<file path="config.mk">
export PLATFORM = ihp-sg13g2
export DESIGN_NAME = ula_issue_flat
export DESIGN_NICKNAME = d
export VERILOG_FILES = /design/src/rtl/ula_issue_if.sv /design/src/rtl/ula_issue.sv /design/src/flat_wrapper.sv
export SDC_FILE = /design/constraint.sdc
export NUM_CORES = 1
export LEC_CHECK = 0
export BUFFER_PORTS_ARGS = -buffer_cell sg13g2_buf_2
export CAP_MARGIN = 30
export CORE_ASPECT_RATIO = 1.75
export CORE_MARGIN = 20
export CORE_UTILIZATION = 30
export DETAILED_ROUTE_END_ITERATION = 8
export SETUP_SLACK_MARGIN = 0.1
export SYNTH_ARGS = -nofsm -noshare
export SYNTH_HDL_FRONTEND = slang
export SYNTH_SLANG_ARGS = --single-unit
</file>
<file path="constraint.sdc">
create_clock -name clk -period 3.25 [get_ports clk]
set_input_delay 0.1625 -clock clk [delete_from_list [all_inputs] [get_ports clk]]
set_output_delay 0.1625 -clock clk [all_outputs]
set_load 0.03 [all_outputs]
</file>
<file path="src/rtl/ula_issue_if.sv">
// Handshake and operand bundle between decode, the ALU issue stage and the ALU.
// Decode/ALU side drives through master; the issue stage sits on slave.
interface ula_issue_if #(
    parameter int unsigned WIDTH = 8
);
    logic             flush;
    logic             in_valid;
    logic             in_ready;
    logic [WIDTH-1:0] rs1_val;
    logic [WIDTH-1:0] rs2_val;
    logic [WIDTH-1:0] imm_val;
    logic             alu_src;
    logic [1:0]       alu_op;
    logic [2:0]       funct3;
    logic             funct7b5;
    logic             op5;
    logic             out_valid;
    logic             out_ready;
    logic [WIDTH-1:0] SrcA;
    logic [WIDTH-1:0] SrcB;
    logic [2:0]       ULAControl;
    logic             illegal;

    modport master (
        output flush, in_valid, rs1_val, rs2_val, imm_val, alu_src, alu_op, funct3, funct7b5,
               op5, out_ready,
        input  in_ready, out_valid, SrcA, SrcB, ULAControl, illegal
    );

    modport slave (
        input  flush, in_valid, rs1_val, rs2_val, imm_val, alu_src, alu_op, funct3, funct7b5,
               op5, out_ready,
        output in_ready, out_valid, SrcA, SrcB, ULAControl, illegal
    );
endinterface

</file>
<file path="src/rtl/ula_issue.sv">
// ALU issue stage: decodes the ALU control code, selects operand B and buffers up to two
// ops in a skid FIFO whose head drives the ALU from registers.
module ula_issue #(
    parameter int unsigned WIDTH = 8
) (
    input logic       clk,
    input logic       reset,
    ula_issue_if.slave bus_io
);
    logic [WIDTH-1:0] a_q    [2];
    logic [WIDTH-1:0] b_q    [2];
    logic [2:0]       ctrl_q [2];
    logic             ill_q  [2];
    logic             wr_ptr_q, rd_ptr_q, rd_ptr_d;
    logic [1:0]       count_q, count_d;
    logic [WIDTH-1:0] src_a_q, src_b_q;
    logic [2:0]       ula_ctrl_q;
    logic             illegal_q;

    logic             push, pop, head_from_in;
    logic [2:0]       dec_ctrl;
    logic             dec_ill;
    logic [WIDTH-1:0] op_b;

    assign bus_io.in_ready   = (count_q != 2'd2);
    assign bus_io.out_valid  = (count_q != 2'd0);
    assign bus_io.SrcA       = src_a_q;
    assign bus_io.SrcB       = src_b_q;
    assign bus_io.ULAControl = ula_ctrl_q;
    assign bus_io.illegal    = illegal_q;

    assign push = bus_io.in_valid & bus_io.in_ready & ~bus_io.flush;
    assign pop  = bus_io.out_valid & bus_io.out_ready & ~bus_io.flush;
    assign op_b = bus_io.alu_src ? bus_io.imm_val : bus_io.rs2_val;

    always_comb begin
        dec_ctrl = 3'b000;
        dec_ill  = 1'b0;
        unique case (bus_io.alu_op)
            2'b00: dec_ctrl = 3'b000;
            2'b01: dec_ctrl = 3'b001;
            2'b10: begin
                unique case (bus_io.funct3)
                    3'b000:  dec_ctrl = ({bus_io.op5, bus_io.funct7b5} == 2'b11) ? 3'b001 : 3'b000;
                    3'b010:  dec_ctrl = 3'b101;
                    3'b100:  dec_ctrl = 3'b100;
                    3'b110:  dec_ctrl = 3'b011;
                    3'b111:  dec_ctrl = 3'b010;
                    default: dec_ill  = 1'b1;
                endcase
            end
            default: dec_ill = 1'b1;
        endcase
    end

    always_comb begin
        count_d  = count_q;
        rd_ptr_d = rd_ptr_q ^ pop;
        unique case ({push, pop})
            2'b10:   count_d = count_q + 2'd1;
            2'b01:   count_d = count_q - 2'd1;
            default: count_d = count_q;
        endcase
        if (bus_io.flush) begin
            count_d  = 2'd0;
            rd_ptr_d = 1'b0;
        end
        // The incoming op becomes head when it lands in the slot the read pointer moves to.
        head_from_in = push && (wr_ptr_q == rd_ptr_d);
    end

    always_ff @(posedge clk or posedge reset) begin
        if (reset) begin
            a_q[0]     <= '0;
            a_q[1]     <= '0;
            b_q[0]     <= '0;
            b_q[1]     <= '0;
            ctrl_q[0]  <= 3'b000;
            ctrl_q[1]  <= 3'b000;
            ill_q[0]   <= 1'b0;
            ill_q[1]   <= 1'b0;
            wr_ptr_q   <= 1'b0;
            rd_ptr_q   <= 1'b0;
            count_q    <= 2'd0;
            src_a_q    <= '0;
            src_b_q    <= '0;
            ula_ctrl_q <= 3'b000;
            illegal_q  <= 1'b0;
        end else begin
            if (push) begin
                a_q[wr_ptr_q]    <= bus_io.rs1_val;
                b_q[wr_ptr_q]    <= op_b;
                ctrl_q[wr_ptr_q] <= dec_ctrl;
                ill_q[wr_ptr_q]  <= dec_ill;
            end
            wr_ptr_q <= bus_io.flush ? 1'b0 : (wr_ptr_q ^ push);
            rd_ptr_q <= rd_ptr_d;
            count_q  <= count_d;
            // Head registers only change when an entry will be valid; otherwise hold.
            if (count_d != 2'd0) begin
                if (head_from_in) begin
                    src_a_q    <= bus_io.rs1_val;
                    src_b_q    <= op_b;
                    ula_ctrl_q <= dec_ctrl;
                    illegal_q  <= dec_ill;
                end else begin
                    src_a_q    <= a_q[rd_ptr_d];
                    src_b_q    <= b_q[rd_ptr_d];
                    ula_ctrl_q <= ctrl_q[rd_ptr_d];
                    illegal_q  <= ill_q[rd_ptr_d];
                end
            end
        end
    end
endmodule

</file>
<file path="src/flat_wrapper.sv">
// flat-port wrapper written by rule: the top's interface ports become plain ports
module ula_issue_flat 
#(
    parameter int unsigned WIDTH = 8
)
  (clk, reset, bus_io_flush, bus_io_in_valid, bus_io_rs1_val, bus_io_rs2_val, bus_io_imm_val, bus_io_alu_src, bus_io_alu_op, bus_io_funct3, bus_io_funct7b5, bus_io_op5, bus_io_out_ready, bus_io_in_ready, bus_io_out_valid, bus_io_SrcA, bus_io_SrcB, bus_io_ULAControl, bus_io_illegal);
  ula_issue_if #(.WIDTH(WIDTH)) bus_io_i ();
  input logic clk;
  input logic reset;
  input wire logic [$bits(bus_io_i.flush)-1:0] bus_io_flush;
  input wire logic [$bits(bus_io_i.in_valid)-1:0] bus_io_in_valid;
  input wire logic [$bits(bus_io_i.rs1_val)-1:0] bus_io_rs1_val;
  input wire logic [$bits(bus_io_i.rs2_val)-1:0] bus_io_rs2_val;
  input wire logic [$bits(bus_io_i.imm_val)-1:0] bus_io_imm_val;
  input wire logic [$bits(bus_io_i.alu_src)-1:0] bus_io_alu_src;
  input wire logic [$bits(bus_io_i.alu_op)-1:0] bus_io_alu_op;
  input wire logic [$bits(bus_io_i.funct3)-1:0] bus_io_funct3;
  input wire logic [$bits(bus_io_i.funct7b5)-1:0] bus_io_funct7b5;
  input wire logic [$bits(bus_io_i.op5)-1:0] bus_io_op5;
  input wire logic [$bits(bus_io_i.out_ready)-1:0] bus_io_out_ready;
  output wire logic [$bits(bus_io_i.in_ready)-1:0] bus_io_in_ready;
  output wire logic [$bits(bus_io_i.out_valid)-1:0] bus_io_out_valid;
  output wire logic [$bits(bus_io_i.SrcA)-1:0] bus_io_SrcA;
  output wire logic [$bits(bus_io_i.SrcB)-1:0] bus_io_SrcB;
  output wire logic [$bits(bus_io_i.ULAControl)-1:0] bus_io_ULAControl;
  output wire logic [$bits(bus_io_i.illegal)-1:0] bus_io_illegal;
  assign bus_io_i.flush = bus_io_flush;
  assign bus_io_i.in_valid = bus_io_in_valid;
  assign bus_io_i.rs1_val = bus_io_rs1_val;
  assign bus_io_i.rs2_val = bus_io_rs2_val;
  assign bus_io_i.imm_val = bus_io_imm_val;
  assign bus_io_i.alu_src = bus_io_alu_src;
  assign bus_io_i.alu_op = bus_io_alu_op;
  assign bus_io_i.funct3 = bus_io_funct3;
  assign bus_io_i.funct7b5 = bus_io_funct7b5;
  assign bus_io_i.op5 = bus_io_op5;
  assign bus_io_i.out_ready = bus_io_out_ready;
  assign bus_io_in_ready = bus_io_i.in_ready;
  assign bus_io_out_valid = bus_io_i.out_valid;
  assign bus_io_SrcA = bus_io_i.SrcA;
  assign bus_io_SrcB = bus_io_i.SrcB;
  assign bus_io_ULAControl = bus_io_i.ULAControl;
  assign bus_io_illegal = bus_io_i.illegal;
  ula_issue #(.WIDTH(WIDTH)) u_core (.clk(clk), .reset(reset), .bus_io(bus_io_i));
endmodule
</file>
After elaboration in Yosys (flattened, before gate mapping):

Index checks and enable logic that the tools add are counted.

* register bits after elaboration: 64
* input bits: 37
* logic and storage cells: 84
* output and inout port bits: 22

* bitwise gates (word level): 9
* equality and inequality tests: 11
* magnitude comparators: 3
* muxes and demuxes: 36
* $add $sub $neg: 2
* reductions and logical operators: 8

Operators by type and width (number)
* $mux W8: 10
* $bwmux W16: 2
* $mux W3: 5
* $pmux W3 S5: 1
* $eq A3 B3 Y1 const B: 3
* $mux W1: 9
* $demux W8 S1: 1
* $bwmux W6: 1
* $eq A2 B2 Y1 const B: 3
* $pmux W3 S2: 1
* $reduce_or A5 Y1: 1
* $and A1 B1 Y1: 4
* $eq A2 B1 Y1 const B: 2
* $ge A2 B2 Y1 const B: 2
* $not A1 Y2: 2
* $pmux W2 S2: 1
* $reduce_bool A2 Y1: 2
* $demux W3 S1: 1
* $eq A3 B2 Y1 const B: 1
* $logic_not A3 Y1: 1
* $add A2 B1 Y2 const B: 1
* $bwmux W2: 1
* $logic_and A1 B1 Y1: 2
* $logic_not A2 Y1: 1
* other kinds (10): 11

Depth between registers and ports, before layout:

Gate-level depths: netlist of run 1.

* word-level depth: 10
* depth in mapped cells: 7
* gate-level depth less buffers: 5

Least setup slack after synthesis of run 1:

No wires, ideal clock.

* path type: reg-to-reg
* from: register u_core.count_q[0]
* to: register u_core.ula_ctrl_q[0] (netlist: u_core.bus_io.ULAControl[0])
* cell stages (with the launch flop): 7
* required time: 3.128 ns
* arrival time: 1.029 ns
* buffers on the path: 1
* library setup time: 0.122 ns
* slack: 2.099 ns
* period minus slack after synthesis: 1.151 ns
* cell sequence: dfrbpq_1 o21ai_1 mux2_2 buf_8 mux2_1 mux2_1 mux2_1

* word-level cells in the longest chain between the ends: 10
* elaborated cells between the ends (all ways): 22
* those cells by class: 2 x add/sub; 4 x eq/ne; 7 x mux; 6 x bitwise; 3 x reduce/logical

RTL lines
* start: declaration: line ula_issue.sv:15 `logic [1:0] count_q, count_d;`
* start signal: assignment: line ula_issue.sv:98 `count_q <= count_d;`
* $reduce_bool A2 Y1: line ula_issue.sv:26 `assign bus_io.out_valid = (count_q != 2'd0);`
* $and A1 B1 Y1 (2 in series): line ula_issue.sv:33 `assign pop = bus_io.out_valid & bus_io.out_ready & ~bus_io.flush;`
* $xor A1 B1 Y1: line ula_issue.sv:58 `rd_ptr_d = rd_ptr_q ^ pop;`
* $mux W1: line ula_issue.sv:64 `if (bus_io.flush) begin`
* $not A1 Y2 (implied by the code): line ula_issue.sv:109 `ula_ctrl_q <= ctrl_q[rd_ptr_d];`
* $mux W3 (implied by the code) (3 in series): line ula_issue.sv:109
* $mux W3: line ula_issue.sv:101 `if (head_from_in) begin`
* end signal: assignment: line ula_issue.sv:104 `ula_ctrl_q <= dec_ctrl;`
* end signal: assignment: line ula_issue.sv:109
* end: declaration: line ula_issue.sv:17 `logic [2:0] ula_ctrl_q;`

Several ways; a longest one is shown, not always the timed one. The select of a mux whose other input is x is not followed.
A chain may end at the register's enable or synchronous reset.

Worst setup path after layout of run 1:

* from: register u_core.count_q[1]
* to: register u_core.ula_ctrl_q[1] (netlist: u_core.bus_io.ULAControl[1])

The elaborated chain is that of the path after synthesis.

==> results of run 1 <==
-- critical path, cell delays in order, from the launching register on --
cell      delay [ps]
dfrbpq_1         220
o21ai_1          200
mux2_2           240
buf_1            220
buf_1            270
mux2_2           230
mux2_1           120
mux2_1           110
-- per-layer routing --
metal   up-vias  routed length [microns]  GRT usage (%)
Metal1     1154                        -              -
Metal2      944                     5928          12.87
Metal3       12                     4327          6.714
Metal4        0                       64              0
Metal5        -                        0              0
-- registers in the layout (all words and copies together), names as in the netlist --
| name | cells |
|---|---|
| u_core.rd_ptr_q | 1 |
| u_core.bus_io.SrcA | 8 |
| u_core.wr_ptr_q | 1 |
| u_core.ill_q | 2 |
| u_core.count_q | 2 |
| u_core.bus_io.illegal | 1 |
| u_core.ctrl_q | 6 |
| u_core.b_q | 16 |
| u_core.a_q | 16 |
| u_core.bus_io.SrcB | 8 |
| u_core.bus_io.ULAControl | 3 |
-- worst paths after layout --
kind                                                to         startpoint  slack [ps]
setup / recovery           u_core.bus_io.ULAControl[1]  u_core.count_q[1]        1520
max in group asynchronous            u_core.count_q[1]              reset        2330
hold reg to reg                          u_core.b_q[3]      u_core.b_q[3]         280
min in group asynchronous               u_core.a_q[10]              reset         200
hold / removal                       u_core.count_q[0]       bus_io_flush          40
setup reg to reg           u_core.bus_io.ULAControl[1]  u_core.count_q[1]        1520
-- layout make-up --
type / instances / area share [%]
Sequential cell: 64 / 44.63
Multi-Input combinational cell: 179 / 33.70
Clock buffer: 17 / 10.67
Timing Repair Buffer: 83 / 10.07
Inverter: 12 / 0.9298
-- per-stage QoR --
step	instance area, sq um	util [%]	total power [mW]	setup WS (ps)	hold slack [ps]
2_1_floorplan	5726	-	1.720	1759	215.2
3_3_place_gp	6276	33.92	1.863	1560	273.7
3_5_place_dp	6276	33.92	1.874	1524	277.8
4_1_cts	7025	37.96	2.885	1506	32.15
5_1_grt	7025	37.96	2.961	1399	38.86
6_report	7025	37.96	2.856	1523	44.57
-- power breakdown --
part	switching, mW	internal (mW)	total, mW
clock	0.268	0.735	1.00
sequential	0.0728	1.34	1.41
combinational	0.212	0.230	0.443
total	0.553	2.30	2.86
-- kinds of logic after synthesis --
| kind of cell | Yosys count | synth area share [%] |
|---|---|---|
| mux | 84 | 26.68 |
| xor+xnor | 2 | 0.5070 |
| compound gates | 36 | 5.798 |
| buf+inv | 25 | 3.897 |
| flops | 64 | 54.75 |
| simple gates | 57 | 8.365 |
-- cell usage in the layout (no fill, tap or decap) --
cell	synthesis	final
nand3_1	1	1
mux2_1	82	82
nor3_1	2	2
a22oi_1	1	1
nand2_1	14	14
a21oi_1	20	20
inv_1	12	12
nor2b_1	17	17
buf_16	0	16
or2_1	3	3
xnor2_1	2	2
nor3_2	1	1
o21ai_1	14	14
a21o_1	1	1
and3_1	1	1
or2_2	1	1
buf_1	3	25
nand2b_1	3	3
mux2_2	2	2
buf_2	5	58
buf_8	2	1
nor2_1	14	14
dfrbpq_1	64	64
==> impl_metrics.ini, run 1 <==
[final_layout]
drive_gt1_share_pct = 22.25
syn2layout_area_growth_pct = 22.69
multiInputGateArea_sq_um = 2368
num-fill-cells = 1150
seqCellArea_sq_um = 3135
diodes = 0
fin_cells = 355
nets = 394

[critical_path]
ff2ff_path_depth = 7
criticalPathCategory = flop to flop
critPathArrivalTime_ps = 1900
crit_path_end_kind = flop
worstPathRequired_ps = 3420
path_max_fanout = 8
worst_setup_path_start_kind = flop

[route]
route.detailed.drc = 0
ant_nets = 0
vias_per_cell = 5.944
first_iter_violations = 119
routed-via-count = 2110
drtPass1Iterations = 4
wl_per_cell_microns = 29.07
routed_wl_microns = 10320

[floorplanning]
rows = 47
initial_core_util_pct = 30.94
nWellTaps = 0
num_io_pins = 59
die_x_microns = 144.4
die_y_microns = 222.8
dieArea_sq_um = 32180
coreArea_sq_um = 18510

[outcome]
outcome = finished, violations left
violations = fanout limit

[place]
place_hpwl_microns = 8385
routabilityCongestion = 0.5499
dp.cells = 338
port_buffers = 58

[sta]
setup_viol = 0
relSlewSlack_pct = 80.78
tns_ps = 0
rsz0062_at_grt = no
drv_fanout = 1
drv_slew = 0
finClkSkew_ps = 6.659
fin_crit_ps = 1727
post-route-period-util_pct = 53.14
fmax_mhz = 579.0
worstMarginPinSlew_ps = 481.8
finalHoldViolCount = 0

[power]
power.leakage_nw = 768.2
irDropWorstVdd_mv = 3.071
power_density_nw_per_um2 = 406.5

[yosys]
ys_warn_count = 1
yosys_register_bits = 64
synth_top_cell_area_share_pct = 54.75
yosys.area.top_type = dfrbpq_1
yosysMostFrequentCell = mux2_1
synthTopCellsByArea = dfrbpq_1 55%, mux2_1 26%, a21oi_1 3.2%
ys_seq_area_share_pct = 54.75
synth_flop_cell = dfrbpq_1
synthTopCellsByCount = 82 x mux2_1, 64 x dfrbpq_1, 20 x a21oi_1
netlist_instances = 268
mappedNetlistNets = 305
avgSynthCellArea_sq_um = 21.37
netlist_area_sq_um = 5726
yosysUniqueCellTypes = 23

[clock_tree]
ctsResizeCount = 0
clockRootBuffer = buf_8
post-cts-setup-buffer-count = 0
clockBufferDepth = 2
numCtsBuffers = 17
cts_tree = built
htree_levels = 4
clkTransAtPathRegs_ps = 30
cts.sinks = 64
hold_buffers = 0
clk_latency_ps = 290

[global_route]
grt_max_degree = 17
grt_first_pass_wirelength_microns = 15990
grt.overflow.total = 0
grt.total_usage_pct = 4.678
grt_pass1_vias = 2251
grt_antenna_before_repair = 0

[min_path]
min_path_cells = 2
holdCritPathClass = primary input to flop

[flow_run]
drv_cap = 0
Power figures use the tool's default switching activity.
==> run 2: changes to the inputs <==
Clock period 3.25 ns to 1.5 ns, I/O delays scaled along.
==> impl_metrics.ini, run 2 (same netlist as run 1, synthesis figures left out) <==
[outcome]
outcome = finished, violations left
violations = fanout limit

[floorplanning]
die_x_microns = 144.4
dieArea_sq_um = 32180
coreArea_sq_um = 18510
rows = 47
die_y_microns = 222.8
nWellTaps = 0
initial_core_util_pct = 30.94
num_io_pins = 59

[route]
vias_per_cell = 5.918
wl_metal2_microns = 5733
route.detailed.drc = 0
ant_nets = 0
dr_wl_metal4_microns = 142
routed_wl_microns = 10430
first_iter_violations = 104
wl_metal3_microns = 4550
routed-via-count = 2237
wl_per_cell_microns = 27.58
drtPass1Iterations = 4
dr.max_layer_used = Metal4

[sta]
drv_fanout = 1
tns_ps = 0
fmax_mhz = 758.8
setup_ws_ps = 182.2
finalHoldViolCount = 0
post-route-period-util_pct = 87.85
worstMarginPinSlew_ps = 231.3
relSlewSlack_pct = 90.77
fin_crit_ps = 1318
setup_viol = 0
drv_slew = 0
finClkSkew_ps = 10.50
rsz0062_at_grt = yes

[min_path]
holdCritPathClass = primary input to flop

[clock_tree]
cts.sinks = 64
htree_levels = 4
clkTransAtPathRegs_ps = 30
clockBufferDepth = 2
cts_tree = built
clk_latency_ps = 290
clockRootBuffer = buf_8
numCtsBuffers = 17

[place]
port_buffers = 58
pre_cts_slack_ps = 133.4
routabilityCongestion = 0.5516
place_hpwl_microns = 8232

[flow_run]
drv_cap = 0

[final_layout]
syn2layout_area_growth_pct = 28.17
diodes = 0
drive_gt1_share_pct = 23.81
reg.largest.list = u_core.a_q: 16 flops, u_core.b_q: 16 flops
nets = 417
final_common_cell = mux2_1
final_cell_mix = 82 x mux2_1, 64 x dfrbpq_1, 63 x buf_2

[critical_path]
criticalPathCategory = flop to flop
worstPathRequired_ps = 1670
worst_setup_path_start_kind = flop
path_max_fanout = 8
crit_path_end_kind = flop
critPathArrivalTime_ps = 1490

[power]
power_density_nw_per_um2 = 848.4
irDropWorstVdd_mv = 5.521
power.leakage_nw = 754.7

[global_route]
grt_max_degree = 17
grt_antenna_before_repair = 0
grt.overflow.total = 0
grt_pass1_vias = 2518
grt.total_usage_pct = 4.784
grt_first_pass_wirelength_microns = 16410
-- run 2: changes by cell type in the layout (fill, tap and decap cells not counted), sizes merged --
cell         change
dlygate4sd3      +9
buf             +14
-- run 2: per-layer routing --
metal	vias to the layer above	global-route usage, %
Metal2	1011	12.37
Metal5	-	0
Metal3	24	7.444
Metal1	1202	-
Metal4	0	0
-- run 2: report_power, final --
part,total [mW],internal (mW),switching [mW]
logic,0.997,0.530,0.467
registers,3.05,2.90,0.153
clock network,2.18,1.59,0.587
-- run 2: final timing paths --
kind / start / to / slack (ps) / cells past startpoint
max in group asynchronous: reset / u_core.ctrl_q[3] / 910 / 4
min in group asynchronous: reset / u_core.bus_io.ULAControl[2] / 70 / 2
min reg2reg: u_core.b_q[1] / u_core.b_q[1] / 280 / 2
max reg2reg: u_core.count_q[1] / u_core.bus_io.SrcA[6] / 180 / 6
min: bus_io_out_ready / u_core.count_q[0] / 20 / 3
max: u_core.count_q[1] / u_core.bus_io.SrcA[6] / 180 / 6
-- run 2: layout make-up --
cell class	count	area, sq um
timing repair buffer	106	1020
fill	1125	11170
sequential	64	3135
clock buffer	17	749.3
inverter	12	67.13
multi-input combinational	179	2368
-- run 2: timing repair --
action,in CTS,in global routing
resized for setup,0,4
hold buffers,9,0
hold endpoints to repair,19,0
setup endpoints to repair,0,16
setup buffers,0,4
-- run 2: through the flow --
step                      hold WS [ps]  power [mW]  cell area, sq um  cells  utilization, %
after global routing             28.44       6.463              7339    378           39.66
after CTS                        2.232       6.280              7285    374           39.37
after global placement           259.0       4.040              6389    348           34.52
final                            16.18       6.227              7339    378           39.66
after detailed placement         256.8       4.063              6389    348           34.52
after floorplan                  127.7       3.723              5728    268               -
-- run 2: worst max-delay path, stage by stage, from the launching register on --
cell and delay [ps]:
dfrbpq_1 220, o21ai_1 200, mux2_2 210, buf_4 150, mux2_1 180, mux2_1 120, mux2_1 120
==> run 3: changes to the inputs <==
--- a/config.mk
+++ b/config.mk
@@ -13,4 +13,6 @@
 export DETAILED_ROUTE_END_ITERATION = 8
 export SETUP_SLACK_MARGIN = 0.1
+export SKIP_LAST_GASP = 1
+export SLEW_MARGIN = 20
 export SYNTH_ARGS = -nofsm -noshare
 export SYNTH_HDL_FRONTEND = slang
==> constraint.sdc (replaced) <==
create_clock -name clk -period 1.5 [get_ports clk]
set_input_delay 0.15 -clock clk [delete_from_list [all_inputs] [get_ports clk]]
set_output_delay 0.15 -clock clk [all_outputs]
set_load 0.03 [all_outputs]
==> impl_metrics.ini, run 3 (same netlist as run 1, synthesis figures left out) <==
[min_path]
holdCritPathClass = primary input to flop

[route]
vias_per_cell = 5.984
wl_per_cell_microns = 28.08
routed_wl_microns = 10440
ant_nets = 0
routed-via-count = 2226
wl_metal2_microns = 5858
first_iter_violations = 90
route.detailed.drc = 0
drtPass1Iterations = 4
wl_metal3_microns = 4529
dr_wl_metal4_microns = 56

[place]
port_buffers = 58
pre_cts_slack_ps = 115.8
routabilityCongestion = 0.5531
place_hpwl_microns = 8302

[clock_tree]
clockBufferDepth = 2
clockRootBuffer = buf_8
cts_tree = built
clkTransAtPathRegs_ps = 30
clk_latency_ps = 290
numCtsBuffers = 17
cts.sinks = 64
htree_levels = 4

[global_route]
grt_first_pass_wirelength_microns = 16420
grt.overflow.total = 0
grt_pass1_vias = 2424
grt_antenna_before_repair = 0
grt_max_degree = 17
grt.total_usage_pct = 4.737

[sta]
fin_crit_ps = 1360
worstMarginPinSlew_ps = 235.0
post-route-period-util_pct = 90.64
relSlewSlack_pct = 90.63
tns_ps = 0
fmax_mhz = 735.5
rsz0062_at_grt = yes
finalHoldViolCount = 0
setup_ws_ps = 140.5
finClkSkew_ps = 8.334
drv_slew = 0
drv_fanout = 1
setup_viol = 0

[floorplanning]
dieArea_sq_um = 32180
die_y_microns = 222.8
coreArea_sq_um = 18510
die_x_microns = 144.4
nWellTaps = 0
rows = 47
initial_core_util_pct = 30.94
num_io_pins = 59

[critical_path]
critPathArrivalTime_ps = 1530
criticalPathCategory = flop to flop
crit_path_end_kind = flop
worstPathRequired_ps = 1670
path_max_fanout = 7
worst_setup_path_start_kind = flop

[final_layout]
diodes = 0
final_common_cell = mux2_1
nets = 411
syn2layout_area_growth_pct = 25.57
num-fill-cells = 1138
final_cell_mix = 82 x mux2_1, 64 x buf_2, 64 x dfrbpq_1
seqCellArea_sq_um = 3135
drive_gt1_share_pct = 24.19
multiInputGateArea_sq_um = 2368
reg.largest.list = u_core.a_q: 16 flops, u_core.b_q: 16 flops

[outcome]
violations = fanout limit
outcome = finished, violations left

[flow_run]
drv_cap = 0

[power]
power.leakage_nw = 759.6
power_density_nw_per_um2 = 863.2
irDropWorstVdd_mv = 4.191
run 3: what timing repair did:
action | in CTS | in global routing
setup endpoints to repair | 0 | 14
hold buffers | 0 | 0
setup buffers | 0 | 5
gates resized for setup | 0 | 3
run 3: final timing paths:
kind | from | endpoint | slack, ps | depth (start not counted)
worst max-delay path | u_core.count_q[0] | u_core.bus_io.SrcB[3] | 140 | 7
worst min-delay path | bus_io_flush | u_core.wr_ptr_q | 40 | 2
worst max register to register | u_core.count_q[0] | u_core.bus_io.SrcB[3] | 140 | 7
worst min register to register | u_core.b_q[7] | u_core.b_q[7] | 280 | 2
min in group asynchronous | reset | u_core.bus_io.SrcB[6] | 120 | 2
max in group asynchronous | reset | u_core.ctrl_q[3] | 910 | 4
run 3: worst max-delay path, cell delays in order (launching register included):
cell and delay, ps:
dfrbpq_1 220, o21ai_1 210, mux2_2 260, buf_1 90
buf_1 90, mux2_1 130, mux2_1 120, mux2_1 120
run 3: final cells by class:
cell class                      count  area share [%]
Multi-Input combinational cell    179           32.93
Clock buffer                       17           10.42
Inverter                           12          0.9336
Timing Repair Buffer              100           12.11
Sequential cell                    64           43.60
run 3: per-layer routing:
layer   track usage, %  vias up  part of all wire, %
Metal3           7.273       14                   43
Metal5               0        -                    0
Metal1               -     1194                    -
Metal2           12.38     1018                   56
Metal4               0        0                 0.54
run 3: metrics by stage:
stage | total power [mW] | area, sq um | std cells | util [%] | hold slack, ps
final | 6.207 | 7190 | 372 | 38.86 | 37.34
after global routing | 6.444 | 7190 | 372 | 38.86 | 31.05
after CTS | 6.273 | 7138 | 367 | 38.57 | 26.63
after detailed placement | 4.063 | 6389 | 350 | 34.52 | 275.4
after global placement | 4.037 | 6389 | 350 | 34.52 | 272.0
after floorplan | 3.723 | 5728 | 268 | - | 202.7
run 3: where the power goes:
| group | internal (mW) | total [mW] | switching, mW |
|---|---|---|---|
| registers | 2.90 | 3.05 | 0.151 |
| clock network | 1.59 | 2.18 | 0.588 |
| logic | 0.515 | 0.978 | 0.464 |
| total | 5.00 | 6.21 | 1.20 |
